### config.mk
export PLATFORM = ihp-sg13g2
export DESIGN_NAME = uart_tx_frame
export DESIGN_NICKNAME = d
export VERILOG_FILES = /design/src/rtl/uart_tx_pkg.sv /design/src/rtl/uart_baud_gen.sv /design/src/rtl/uart_tx_frame.sv
export SDC_FILE = /design/constraint.sdc
export NUM_CORES = 1
export LEC_CHECK = 0
export ABC_AREA = 0
export BUFFER_PORTS_ARGS = -buffer_cell sg13g2_buf_2
export CORE_AREA = 20 20 131 161
export DETAILED_ROUTE_END_ITERATION = 12
export DIE_AREA = 0 0 151 181
export SYNTH_ARGS = -nofsm -noshare
export SYNTH_HDL_FRONTEND = slang
export SYNTH_SLANG_ARGS = --single-unit
### constraint.sdc
create_clock -name clk -period 2.9 [get_ports clk]
set_input_delay 0.435 -clock clk [delete_from_list [all_inputs] [get_ports clk]]
set_output_delay 0.435 -clock clk [all_outputs]
set_load 0.05 [all_outputs]
### src/rtl/uart_tx_pkg.sv
// Shared definitions for the monitor UART transmitter: FSM state encoding,
// character tag constants and the word-to-character split.
package uart_tx_pkg;

  typedef enum logic [2:0] {
    ST_IDLE   = 3'd0,
    ST_START  = 3'd1,
    ST_DATA   = 3'd2,
    ST_PARITY = 3'd3,
    ST_STOP   = 3'd4
  } state_t;

  // Tag 2'b00 is never transmitted; the host uses its absence to resync.
  localparam logic [1:0] TAG_BYTE0 = 2'b01;
  localparam logic [1:0] TAG_BYTE1 = 2'b10;
  localparam logic [1:0] TAG_BYTE2 = 2'b11;

  localparam int BITS_PER_CHAR = 8;

  // Select one tagged character out of the 18-bit held word.
  function automatic logic [7:0] char_of(input logic [17:0] w, input logic [1:0] idx);
    case (idx)
      2'd0:    return {TAG_BYTE0, w[17:12]};
      2'd1:    return {TAG_BYTE1, w[11:6]};
      default: return {TAG_BYTE2, w[5:0]};
    endcase
  endfunction

endpackage

### src/rtl/uart_baud_gen.sv
// Bit-period timer: 16-bit counter running 0..BAUD_DIV-1 with a single-cycle
// tick on the last count. i_clr restarts the period from 0.
module uart_baud_gen #(
  parameter int BAUD_DIV = 434
) (
  input  logic clk,
  input  logic i_clr,
  output logic o_tick
);

  localparam logic [15:0] LAST = 16'(BAUD_DIV - 1);

  logic [15:0] r_cnt;

  // Count up, wrapping to 0 at each bit boundary or on clear.
  always_ff @(posedge clk) begin
    if (i_clr || (r_cnt == LAST)) begin
      r_cnt <= 16'd0;
    end else begin
      r_cnt <= r_cnt + 16'd1;
    end
  end

  assign o_tick = (r_cnt == LAST);

endmodule

### src/rtl/uart_tx_frame.sv
// Monitor word transmitter: captures one 18-bit word per uart_req/uart_ack
// handshake and sends it as three tagged characters in back-to-back async
// frames on txd. Define UART_TX_PARITY_EN to add an even-parity bit to each
// character (8E1); the default build is 8N1.
//
// Handshake: upstream holds uart_req high with uart_dat stable until it sees
// uart_req & uart_ack; uart_ack is a one-cycle pulse issued only from IDLE,
// and the word is captured on that same edge.
module uart_tx_frame
  import uart_tx_pkg::*;
#(
  parameter int BAUD_DIV = 434
) (
  input  logic        clk,
  input  logic        rst,
  input  logic        uart_req,
  output logic        uart_ack,
  input  logic [17:0] uart_dat,
  output logic        txd,
  output logic        busy,
  output logic [2:0]  dbg_state
);

  state_t      r_state;
  logic [17:0] r_hold;
  logic [1:0]  r_idx;
  logic [2:0]  r_bit;
  logic        r_txd;
  logic        r_ack;
  logic        r_busy;

  logic        w_tick;
  logic        w_clr;
  logic [7:0]  w_char;

  // Keep the bit timer parked at 0 while idle so the start bit is full width.
  assign w_clr  = rst || (r_state == ST_IDLE);
  assign w_char = char_of(r_hold, r_idx);

  uart_baud_gen #(.BAUD_DIV(BAUD_DIV)) u_baud (
    .clk    (clk),
    .i_clr  (w_clr),
    .o_tick (w_tick)
  );

  // Frame sequencer with registered txd/ack/busy.
  always_ff @(posedge clk) begin
    if (rst) begin
      r_state <= ST_IDLE;
      r_hold  <= 18'd0;
      r_idx   <= 2'd0;
      r_bit   <= 3'd0;
      r_txd   <= 1'b1;
      r_ack   <= 1'b0;
      r_busy  <= 1'b0;
    end else begin
      r_ack <= 1'b0;
      case (r_state)
        ST_IDLE: begin
          if (uart_req) begin
            r_hold  <= uart_dat;
            r_ack   <= 1'b1;
            r_busy  <= 1'b1;
            r_idx   <= 2'd0;
            r_txd   <= 1'b0;
            r_state <= ST_START;
          end
        end
        ST_START: begin
          if (w_tick) begin
            r_bit   <= 3'd0;
            r_txd   <= w_char[0];
            r_state <= ST_DATA;
          end
        end
        ST_DATA: begin
          if (w_tick) begin
            if (r_bit == 3'(BITS_PER_CHAR - 1)) begin
`ifdef UART_TX_PARITY_EN
              r_txd   <= ^w_char;
              r_state <= ST_PARITY;
`else
              r_txd   <= 1'b1;
              r_state <= ST_STOP;
`endif
            end else begin
              r_bit <= r_bit + 3'd1;
              r_txd <= w_char[r_bit + 3'd1];
            end
          end
        end
`ifdef UART_TX_PARITY_EN
        ST_PARITY: begin
          if (w_tick) begin
            r_txd   <= 1'b1;
            r_state <= ST_STOP;
          end
        end
`endif
        ST_STOP: begin
          if (w_tick) begin
            if (r_idx < 2'd2) begin
              r_idx   <= r_idx + 2'd1;
              r_txd   <= 1'b0;
              r_state <= ST_START;
            end else begin
              r_busy  <= 1'b0;
              r_state <= ST_IDLE;
            end
          end
        end
        default: begin
          r_txd   <= 1'b1;
          r_busy  <= 1'b0;
          r_state <= ST_IDLE;
        end
      endcase
    end
  end

  assign txd       = r_txd;
  assign uart_ack  = r_ack;
  assign busy      = r_busy;
  assign dbg_state = r_state;

endmodule

Word level (Yosys, flattened, before mapping)
Index checks and enable logic that the tools add are counted.
Widths: inputs -> output; s select.
Word-level totals
  flip-flop bits (word level): 45
  input port bits: 21
  output and inout bits: 6
Operators by class
  add/sub/neg operators: 3
  $lt $le $gt $ge: 2
  eq/ne operators: 14
  mux-type cells: 30
  bitwise gates (word level): 2
  reduce and logical (&&, ||, !) cells: 14
Operators by type and width (number)
  $mux 3: 8
  $add 16x1->16 const B: 1
  $eq 16x9->1 const B: 1
  $pmux 8 s2: 1
  $mux 1: 12
  $pmux 3 s4: 1
  $reduce_and 4->1: 3
  $ne 2x2->1 const B: 5
  $reduce_and 5->1: 2
  $eq 3x3->1 const B: 2
  $mux 2: 3
  $ne 2x1->1 const B: 3
  $pmux 3 s2: 1
  $lt 3x4->1 const B: 1
  $pmux 1 s4: 1
  $pmux 2 s2: 1
  $reduce_bool 2->1: 2
  $reduce_or 2->1: 2
  $add 3x1->3 const B: 1
  $bmux 1 s3: 1
  $eq 3x1->1 const B: 1
  $eq 3x2->1 const B: 1
  $logic_not 3->1: 1
  $pmux 1 s3: 1
  7 further kinds: 9

Depth between registers and ports, before layout
Gate-level depths: netlist (run 1).
  depth after elaboration: 7
  gate-level depth with buffers: 7
  gate-level depth less buffers: 5

Hierarchy
Synthesis (run 1) repeated with hierarchy kept, for this count alone.
Unflattened totals
  cell total of the unflattened synthesis: 285
  area total of the unflattened synthesis: 4532.2 µm²
By module, submodules not included
  uart_tx_frame: instances 1, cells each 200, area an instance 3026.2 µm², sequential area each 1420.7 µm²
  uart_baud_gen: instances 1, cells each 85, area an instance 1506.0 µm², sequential area each 783.8 µm²

Least setup slack after synthesis (run 1)
Ideal clock, no wire load.
  path type: reg2reg
  start point: reg r_state[1], in the netlist dbg_state[1]
  end point: reg r_bit[0]
  library setup time: 0.120 ns
  arrival: 1.042 ns
  required time: 2.780 ns
  slack: 1.738 ns
  stages on the path, launching flop included: 7
  path buffers: 1
  cells stage by stage: dfrbpq_1 buf_2 nand2b_1 o21ai_1 nand4_1 mux2_1 nor2b_1
Between the ends
  cells in the longest elaborated chain, start to end: 3
  elaborated cells between the ends (all ways): 8
  classes of those cells: 5 x eq/ne; 1 x mux; 2 x reduce/logical
RTL lines
  from (decl): RTL line uart_tx_frame.sv:24  | state_t r_state;
  from (signal assigned): RTL line uart_tx_frame.sv:49  | r_state <= ST_IDLE;
  from (signal assigned): RTL line uart_tx_frame.sv:66  | r_state <= ST_START;
  from (signal assigned): RTL line uart_tx_frame.sv:73  | r_state <= ST_DATA;
  $eq 3x2->1 or $eq 3x1->1 (tied branches): RTL line uart_tx_frame.sv:58  | case (r_state)
  $ne 2x2->1 (no line) (tied with other cells)
  $reduce_and 4->1 (no line)
  to (signal assigned): RTL line uart_tx_frame.sv:87  | r_bit <= r_bit + 3'd1;
  to (decl): RTL line uart_tx_frame.sv:27  | logic [2:0] r_bit;
Several ways; a longest one is shown, not always the timed one.
A chain may end at the register's enable or synchronous reset.

Worst setup path in the final report (run 1)
  start point: reg u_baud.r_cnt[0]
  end point: reg u_baud.r_cnt[12]
Between the ends
  cells in the longest elaborated chain, start to end: 2
  elaborated cells between the ends (all ways): 3
  classes of those cells: 1 x add/sub; 1 x eq/ne; 1 x reduce/logical
RTL lines
  from (decl): RTL line uart_baud_gen.sv:13  | logic [15:0] r_cnt;
  from (signal assigned): RTL line uart_baud_gen.sv:20  | r_cnt <= r_cnt + 16'd1;
  branches (longest 2 deep; another with $add 16x1->16)
Parallel ways; which one is timed is not known.

==> results.txt, run 1 <==
Outcome -> completed
Diodes inserted -> 0
Worst-Skew Late Latency -> 230 ps
Setup total negative slack -> 0 ps
Pwr Density -> 236.9 nW/um^2
Compound-Gate Fraction of Synth Area -> 10.57%
CP Capture Type -> flop
Max-slew headroom -> 86.13%
First drt pass iteration count -> 4
Tot GR Track Use -> 4.180%
RSZ-0062 raised after global routing -> false
Initial antenna violation count -> 0
# hold bufs at CTS -> 0
Slowest CP cell -> dfrbpq_1
Nets -> 378
FMAX -> 749.7 MHz
DRC -> 0
Yosys warning count -> 1
Die area -> 27330 sq um
Critical path type -> flop to flop
First-pass GRT wire length -> 12720 um
Iteration-0 DRC Markers -> 93
Final Max Tran Viols -> 0
Root buf cell -> buf_4
CTS buffer count -> 9
Post-DRT Antenna Nets -> 0
CP max FO -> 8
Worst hold path class -> flop to flop
Final number of setup-violating endpoints -> 0
CTS max path bufs -> 2
Vias in the first global route -> 2060
CP bufs+invs -> 1
Simple-gate share of the synthesized area -> 26.30%
Skew final -> 6.344 ps
# clock sinks -> 45
Synth cell types -> 32
Max cap viols -> 0
Delay-heaviest family, CP -> simple AND/OR/NAND/NOR gates
Layout Cells excl Fill -> 358
Register bit total from synthesis -> 45
Overflow after GRT -> 0
Clk slew on worst S/H paths -> 40 ps
Row count -> 36
Post-Syn Area -> 4478 sq um
Slew @ Worst Pin -> 347.7 ps
Worst setup SP type -> flop
Tmin final -> 1334 ps
Io pins -> 27
Post-CTS Resized -> 0
Final hold vios -> 0
Fill cells -> 1014
DR vias -> 2025
Post-Synthesis Cells -> 276
XOR/XNOR Fraction of Synth Area -> 5.187%
Largest family of logic cells by synthesized area -> simple AND/OR/NAND/NOR gates
Area grow syn2layout -> 13.70%
Seq/Total Area, Yosys -> 49.23%
Via density -> 5.656
Critical Path AT -> 1440 ps
Share of cells above drive strength 1 -> 11.17%
Total routed wirelength -> 7708 um
Mean Syn Cell Area -> 16.22 sq um
WL/cell -> 21.53 um
Chip height -> 181 um
Max-fanout violation count -> 0
CP Data Required Time -> 3000 ps
Wire length on Metal2 -> 4679 um
Wire length on Metal4 -> 300 um
Htree depth -> 3
Period Utilization, post-route -> 45.99%
Die width -> 151 um
Pin count of the biggest net entering global routing -> 9
PortBufs -> 26
# Taps -> 0
CP peak stage delay -> 250 ps
Crit-path cells -> and4_2 > and4_1 > buf_1 > nand4_1 > xor2_1 > nor2_1
WL Metal3 -> 2728 um
DPL Wire Length -> 6155 um
Mux cell area share after synthesis -> 3.242%
GP Congestion -> 0.4614
VDD IR-drop max -> 0.003094 V
CTS tree -> built
Core area -> 15020 sq um
Lkg Pwr -> 629.0 nW
Placed cell count -> 346
Initial core utilization -> 29.81%
Buffer count from post-CTS setup fixing -> 0
## power breakdown
part / switching (mW) / total [mW] / internal (mW)
Combinational: 0.0509 / 0.0808 / 0.0299
Clock: 0.139 / 0.257 / 0.117
Sequential: 0.00786 / 0.869 / 0.861
## sequential cells by signal (all words and copies together) (netlist names)
signal,count
u_baud.r_cnt,16
txd,1
r_hold,18
r_bit,3
dbg_state,3
busy,1
uart_ack,1
r_idx,2
## layout by cell type, fill, tap and decap left out, types with 9 or more instances in the layout
cell type	count
buf_1	16
nor2_1	31
tiehi	45
inv_1	9
a21oi_1	28
nand3_1	11
nand2_1	51
buf_2	26
dfrbpq_1	45
buf_4	9
xor2_1	12
## Yosys cell counts (all sizes together)
library cell	number	area (sq um)
nor2b	5	45.36
inv	6	32.66
and3	3	38.10
o21ai	7	63.50
a221oi	6	87.09
or2	5	45.36
tiehi	1	7.258
nand4	5	54.43
mux2	8	145.2
xnor2	4	58.06
and2	6	54.43
nor2	32	235.9
buf	16	205.0
nand2	52	381.0
xor2	12	174.2
nand3	11	99.79
a22oi	4	43.39
nor3	2	18.14
dfrbpq	45	2204
a21oi	28	254.0
nor4	3	54.43
a21o	2	25.40
nand2b	7	63.50
and4	5	74.39
nand3b	1	12.70
## layer usage
layer   share of wire, %  track usage [%]  up-vias
Metal1                 -                -     1089
Metal2                61            11.59      888
Metal3                35            5.687       48
Metal4               3.9                0        0
Metal5                 0                0        -
## path summary, 6_finish.rpt
path                    from          endpoint  slack (ps)  depth (start not counted)
max          u_baud.r_cnt[0]  u_baud.r_cnt[12]        1570                          6
min                r_hold[6]         r_hold[6]         300                          2
max reg2reg  u_baud.r_cnt[0]  u_baud.r_cnt[12]        1570                          6
min reg2reg        r_hold[6]         r_hold[6]         300                          2
## tightest hold or removal path: stages (launching register included)
cell and delay (ps):
dfrbpq_1 180, nand2_1 30, a21oi_1 50
## metrics by stage
stage / util (%) / setup slack (ps) / hold WS, ps / instance area (sq um) / power [mW]
after floorplan: - / 1738 / 270.7 / 4797 / 0.9346
after global placement: 32.91 / 1510 / 288.7 / 4944 / 0.9596
after detailed placement: 32.91 / 1437 / 292.3 / 4944 / 0.9608
after CTS: 33.89 / 1562 / 304.2 / 5091 / 1.216
after global routing: 33.89 / 1466 / 324.0 / 5091 / 1.250
final: 33.89 / 1566 / 301.8 / 5091 / 1.206
## layout make-up
| cell class | count | area [sq um] | share of cell area, % |
|---|---|---|---|
| repair buffers | 42 | 352.0 | 6.914 |
| clock buffers | 9 | 130.6 | 2.566 |
| inverters | 6 | 32.66 | 0.6415 |
| tie cells | 45 | 326.6 | 6.415 |
| multi-input cells | 208 | 2028 | 39.84 |
| flip-flops and latches | 45 | 2205 | 43.30 |
| clock inverters | 3 | 16.33 | 0.3207 |
## kinds of logic after synthesis
logic type | Yosys count
compound gates | 47
xor+xnor | 16
buf+inv | 22
flops | 45
mux | 8
other cells | 1
simple gates | 137
No activity file was read; power rests on OpenSTA's default activity.
==> run 2: changes to the inputs <==
==> constraint.sdc (replaced) <==
create_clock -name clk -period 1.36 [get_ports clk]
set_input_delay 0.204 -clock clk [delete_from_list [all_inputs] [get_ports clk]]
set_output_delay 0.204 -clock clk [all_outputs]
set_load 0.05 [all_outputs]
==> results.txt, run 2 (same netlist as run 1, synthesis figures left out) <==
Outcome -> completed (unchanged)
CP Data Required Time -> 1470 ps (was 3000 ps)
Root buf cell -> buf_4 (unchanged)
VDD IR-drop max -> 0.003293 V (was 0.003094 V)
Vias in the first global route -> 2070 (was 2060)
Die width -> 151 um (unchanged)
First-pass GRT wire length -> 12570 um (was 12720 um)
Slowest CP cell -> and4_1 (was dfrbpq_1)
Critical path type -> flop to flop (unchanged)
Tot GR Track Use -> 4.180% (unchanged)
Final hold vios -> 0 (unchanged)
Final Max Tran Viols -> 0 (unchanged)
# clock sinks -> 45 (unchanged)
GP Congestion -> 0.4616 (was 0.4614)
Buffer count from post-CTS setup fixing -> 0 (unchanged)
Sw Ratio -> 16.37% (was 16.39%)
Combinational share of power -> 6.8% (was 6.7%)
Crit-path cells -> nor4_2 > and4_1 > nand4_1 > mux2_1 > nor2b_1 (was and4_2 > and4_1 > buf_1 > nand4_1 > xor2_1 > nor2_1)
Total routed wirelength -> 7764 um (was 7708 um)
Max FFs per register -> 18 (unchanged)
Power Internal -> 2.153 mW (was 1.008 mW)
CTS tree -> built (unchanged)
Delay-heaviest family, CP -> simple AND/OR/NAND/NOR gates (unchanged)
Pwr Density -> 499.5 nW/um^2 (was 236.9 nW/um^2)
CP peak stage delay -> 280 ps (was 250 ps)
Post-CTS Resized -> 0 (unchanged)
Max-fanout violation count -> 0 (unchanged)
Pre-CTS setup slack -> 142.0 ps (was 1437 ps)
DR vias -> 2025 (unchanged)
Initial core utilization -> 29.81% (unchanged)
FMAX -> 801.9 MHz (was 749.7 MHz)
# Taps -> 0 (unchanged)
Overflow after GRT -> 0 (unchanged)
Most frequent cells in the layout -> nand2_1 (51), dfrbpq_1 (45), tiehi (45) (unchanged)
Placed cell count -> 352 (was 346)
Worst-Skew Late Latency -> 240 ps (was 230 ps)
First drt pass iteration count -> 4 (unchanged)
Max-slew headroom -> 92.55% (was 86.13%)
Via density -> 5.563 (was 5.656)
Switching power -> 0.4215 mW (was 0.1976 mW)
Lkg Pwr -> 627.3 nW (was 629.0 nW)
Initial antenna violation count -> 0 (unchanged)
Pin count of the biggest net entering global routing -> 9 (unchanged)
Flop pwr share -> 72.0% (about the same)
Io pins -> 27 (unchanged)
CP bufs+invs -> 0 (was 1)
Clock Power Share -> 21.2% (was 21.3%)
Die area -> 27330 sq um (unchanged)
Tmin final -> 1247 ps (was 1334 ps)
RSZ-0062 raised after global routing -> false (unchanged)
Skew final -> 10.04 ps (was 6.344 ps)
PortBufs -> 26 (unchanged)
Layout Cells excl Fill -> 364 (was 358)
CP max FO -> 7 (was 8)
Clk slew on worst S/H paths -> 50 ps (was 40 ps)
Nets -> 384 (was 378)
DPL Wire Length -> 6258 um (was 6155 um)
Critical Path AT -> 1360 ps (was 1440 ps)
DRC -> 0 (unchanged)
Row count -> 36 (unchanged)
Area grow syn2layout -> 15.11% (was 13.70%)
CTS max path bufs -> 2 (unchanged)
Worst setup SP type -> flop (unchanged)
Max cap viols -> 0 (unchanged)
WL/cell -> 21.33 um (was 21.53 um)
# hold bufs at CTS -> 0 (unchanged)
Period Utilization, post-route -> 91.70% (was 45.99%)
Iteration-0 DRC Markers -> 129 (was 93)
Largest Register -> r_hold (unchanged)
Core area -> 15020 sq um (unchanged)
Commonest non-fill, non-tap cell in the layout -> nand2_1 (unchanged)
Post-DRT Antenna Nets -> 0 (unchanged)
Setup total negative slack -> 0 ps (unchanged)
WHS -> 132.7 ps (was 301.8 ps)
Biggest regs -> r_hold x18, u_baud.r_cnt x16 (unchanged)
CP Capture Type -> flop (unchanged)
Slew @ Worst Pin -> 186.8 ps (was 347.7 ps)
Share of cells above drive strength 1 -> 11.81% (was 11.17%)
Setup ws final -> 112.9 ps (was 1566 ps)
Diodes inserted -> 0 (unchanged)
Chip height -> 181 um (unchanged)
Worst hold path class -> primary input to flop (was flop to flop)
Final number of setup-violating endpoints -> 0 (unchanged)
CTS buffer count -> 9 (unchanged)
Htree depth -> 3 (unchanged)
==> run 2: worst register-to-register path: stages, from the launching register on <==
cell and delay (ps):
dfrbpq_1 220, nor4_2 170, and4_1 280, nand4_1 200, mux2_1 170, nor2b_1 90
==> run 2: worst paths after layout <==
path,depth (start not counted),from,endpoint,slack (ps)
setup / recovery,5,u_baud.r_cnt[2],r_bit[0],110
hold / removal,3,uart_dat[17],r_hold[17],130
setup reg to reg,5,u_baud.r_cnt[2],r_bit[0],110
hold reg to reg,2,r_hold[14],r_hold[14],300
==> run 2: per-layer routing <==
layer / global-route usage (%) / wire length, um / up-vias
Metal3: 5.660 / 2728 / 42
Metal2: 11.62 / 4838 / 875
Metal1: - / - / 1108
Metal5: 0 / 0 / -
Metal4: 0 / 196 / 0
==> run 2: cell type report <==
cell class | instances | area (sq um)
tie cells | 45 | 326.6
fillers | 1002 | 9869
repair buffers | 48 | 415.5
inverters | 6 | 32.66
flip-flops and latches | 45 | 2205
clock inverters | 3 | 16.33
multi-input cells | 208 | 2028
clock buffers | 9 | 130.6
==> run 2: stage by stage <==
stage | area [sq um] | util (%) | total power, mW
detailed placement | 5008 | 33.33 | 2.052
global placement | 5008 | 33.33 | 2.050
CTS | 5155 | 34.31 | 2.598
finish | 5155 | 34.31 | 2.575
floorplan | 4797 | - | 1.993
global route | 5155 | 34.31 | 2.670
==> run 2: power by group through the flow <==
| stage | Sequential [mW] | Combinational [mW] | Clock, mW |
|---|---|---|---|
| 4_1_cts | 1.85 | 0.175 | 0.569 |
| 2_1_floorplan | 1.89 | 0.105 | 0 |
| 6_report | 1.85 | 0.175 | 0.546 |
| 3_3_place_gp | 1.88 | 0.174 | 0 |
| 3_5_place_dp | 1.88 | 0.174 | 0 |
| 5_1_grt | 1.86 | 0.195 | 0.620 |
==> run 3: changes to the inputs <==
--- a/config.mk
+++ b/config.mk
@@ -7,9 +7,9 @@
 export LEC_CHECK = 0
 export ABC_AREA = 0
 export BUFFER_PORTS_ARGS = -buffer_cell sg13g2_buf_2
-export CORE_AREA = 20 20 131 161
+export CORE_AREA = 18 18 129 159
 export DETAILED_ROUTE_END_ITERATION = 12
-export DIE_AREA = 0 0 151 181
+export DIE_AREA = 0 0 147 177
 export SYNTH_ARGS = -nofsm -noshare
 export SYNTH_HDL_FRONTEND = slang
 export SYNTH_SLANG_ARGS = --single-unit
==> results.txt, run 3 (same netlist as run 1, synthesis figures left out) <==
Row count -> 37 (was 36)
# hold bufs at CTS -> 0 (unchanged)
Total power -> 2.884 mW (was 2.575 mW)
Pin count of the biggest net entering global routing -> 9 (unchanged)
Final Max Tran Viols -> 0 (unchanged)
Worst hold path class -> primary input to flop (unchanged)
Outcome -> completed (unchanged)
Tot GR Track Use -> 4.529% (was 4.180%)
Post-CTS Resized -> 0 (unchanged)
Reg-to-Reg End -> u_baud.r_cnt[8] (was r_bit[0])
Die area -> 26020 sq um (was 27330 sq um)
DPL Wire Length -> 6299 um (was 6258 um)
First drt pass iteration count -> 4 (unchanged)
Critical Path AT -> 1290 ps (was 1360 ps)
Slew @ Worst Pin -> 218.7 ps (was 186.8 ps)
Pre-CTS setup slack -> 133.2 ps (was 142.0 ps)
RSZ-0062 raised after global routing -> false (unchanged)
Combinational share of power -> 6.2% (was 6.8%)
FMAX -> 804.7 MHz (was 801.9 MHz)
Initial antenna violation count -> 0 (unchanged)
Chip height -> 177 um (was 181 um)
Fin area -> 5229 sq um (was 5155 sq um)
Overflow after GRT -> 0 (unchanged)
Biggest regs -> r_hold x18, u_baud.r_cnt x16 (unchanged)
CP Data Required Time -> 1410 ps (was 1470 ps)
Via density -> 5.617 (was 5.563)
Buffer count from post-CTS setup fixing -> 0 (unchanged)
Area after DPL -> 5000 sq um (was 5008 sq um)
Switching power -> 0.4787 mW (was 0.4215 mW)
Placed cell count -> 351 (was 352)
WL/cell -> 21.77 um (was 21.33 um)
Core area -> 15440 sq um (was 15020 sq um)
Core Util, Final -> 33.87% (was 34.31%)
Crit-path cells -> and4_2 > and4_1 > buf_1 > nand2_1 > xor2_1 > nor2_1 (was nor4_2 > and4_1 > nand4_1 > mux2_1 > nor2b_1)
Largest Register -> r_hold (unchanged)
WHS -> 196.1 ps (was 132.7 ps)
Setup total negative slack -> 0 ps (unchanged)
PortBufs -> 26 (unchanged)
Io pins -> 27 (unchanged)
Final number of setup-violating endpoints -> 0 (unchanged)
Tmin final -> 1243 ps (was 1247 ps)
Hold endpoint -> r_hold[8] (was r_hold[17])
Pwr Density -> 551.5 nW/um^2 (was 499.5 nW/um^2)
Nets -> 383 (was 384)
Htree depth -> 3 (unchanged)
CP Capture Type -> flop (unchanged)
WHS Path Cells -> 3 (unchanged)
Commonest non-fill, non-tap cell in the layout -> nand2_1 (unchanged)
Worst-Skew Late Latency -> 180 ps (was 240 ps)
DR vias -> 2039 (was 2025)
Period Utilization, post-route -> 91.37% (was 91.70%)
Critical path type -> flop to flop (unchanged)
Area grow syn2layout -> 16.77% (was 15.11%)
Clk slew on worst S/H paths -> 30 ps (was 50 ps)
Root buf cell -> buf_8 (was buf_4)
Sw Ratio -> 16.60% (was 16.37%)
Initial core utilization -> 29.00% (was 29.81%)
Slowest CP cell -> and4_1 (unchanged)
Setup ws final -> 117.4 ps (was 112.9 ps)
CTS buffer count -> 9 (unchanged)
Post-DRT Antenna Nets -> 0 (unchanged)
R2R setup slack -> 120 ps (was 110 ps)
Vias in the first global route -> 2052 (was 2070)
Diodes inserted -> 0 (unchanged)
R2R depth -> 6 (was 5)
# clock sinks -> 45 (unchanged)
Final hold vios -> 0 (unchanged)
GP Congestion -> 0.4475 (was 0.4616)
Max-fanout violation count -> 0 (unchanged)
Worst setup SP type -> flop (unchanged)
RR Startpoint -> u_baud.r_cnt[0] (was u_baud.r_cnt[2])
Max FFs per register -> 18 (unchanged)
# Taps -> 0 (unchanged)
CP max FO -> 8 (was 7)
Share of cells above drive strength 1 -> 11.85% (was 11.81%)
Worst Min Path Start -> uart_dat[8] (was uart_dat[17])
Flop pwr share -> 64.5% (was 72.0%)
Power Internal -> 2.405 mW (was 2.153 mW)
First-pass GRT wire length -> 12980 um (was 12570 um)
Clock Power Share -> 29.3% (was 21.2%)
Max cap viols -> 0 (unchanged)
Most frequent cells in the layout -> nand2_1 (51), dfrbpq_1 (45), tiehi (45) (unchanged)
Iteration-0 DRC Markers -> 115 (was 129)
VDD IR-drop max -> 0.004348 V (was 0.003293 V)
Lkg Pwr -> 654.1 nW (was 627.3 nW)
Skew final -> 4.776 ps (was 10.04 ps)
Layout Cells excl Fill -> 363 (was 364)
CP peak stage delay -> 270 ps (was 280 ps)
CTS max path bufs -> 2 (unchanged)
Max-slew headroom -> 91.28% (was 92.55%)
Die width -> 147 um (was 151 um)
DRC -> 0 (unchanged)
CTS tree -> built (unchanged)
Total routed wirelength -> 7903 um (was 7764 um)
==> run 3: cell types whose count changed in the layout (fill, tap and decap cells not counted), sizes merged <==
cell / change
buf: -1
==> run 3: area by class of cell <==
type	instances	area [sq um]
fillers	1021	10210
clock buffers	9	212.3
repair buffers	47	408.2
clock inverters	3	16.33
inverters	6	32.66
flip-flops and latches	45	2205
multi-input cells	208	2028
tie cells	45	326.6
==> run 3: power groups by stage <==
stage	clock network, mW	logic, mW	registers, mW
finish	0.845	0.179	1.86
global route	0.922	0.202	1.86
CTS	0.862	0.178	1.86
detailed placement	0	0.177	1.88
global placement	0	0.176	1.88
floorplan	0	0.105	1.89
==> run 3: critical path, delay by kind of cell (launching register included) <==
| family | cells | cell delay (ps) |
|---|---|---|
| XOR/XNOR | 1 | 110 |
| buffers and inverters | 1 | 130 |
| flip-flops | 1 | 240 |
| AND/OR/NAND/NOR | 4 | 650 |
==> run 3: routing by layer <==
| layer | track usage, % | routed length (um) | up-vias |
|---|---|---|---|
| Metal1 | - | - | 1107 |
| Metal2 | 13.58 | 5013 | 899 |
| Metal3 | 5.575 | 2740 | 33 |
| Metal4 | 0 | 149 | 0 |
| Metal5 | 0 | 0 | - |
==> run 3: how the worst max path moves through the flow <==
stage,from,to,slack (ps),cells past startpoint
after global routing,u_baud.r_cnt[2],u_baud.r_cnt[1],50,6
after CTS,u_baud.r_cnt[0],u_baud.r_cnt[8],130,6
after floorplan,dbg_state[1],r_bit[0],200,6
after global placement,u_baud.r_cnt[2],r_bit[0],170,5
final,u_baud.r_cnt[0],u_baud.r_cnt[8],120,6
after detailed placement,u_baud.r_cnt[0],u_baud.r_cnt[8],130,6
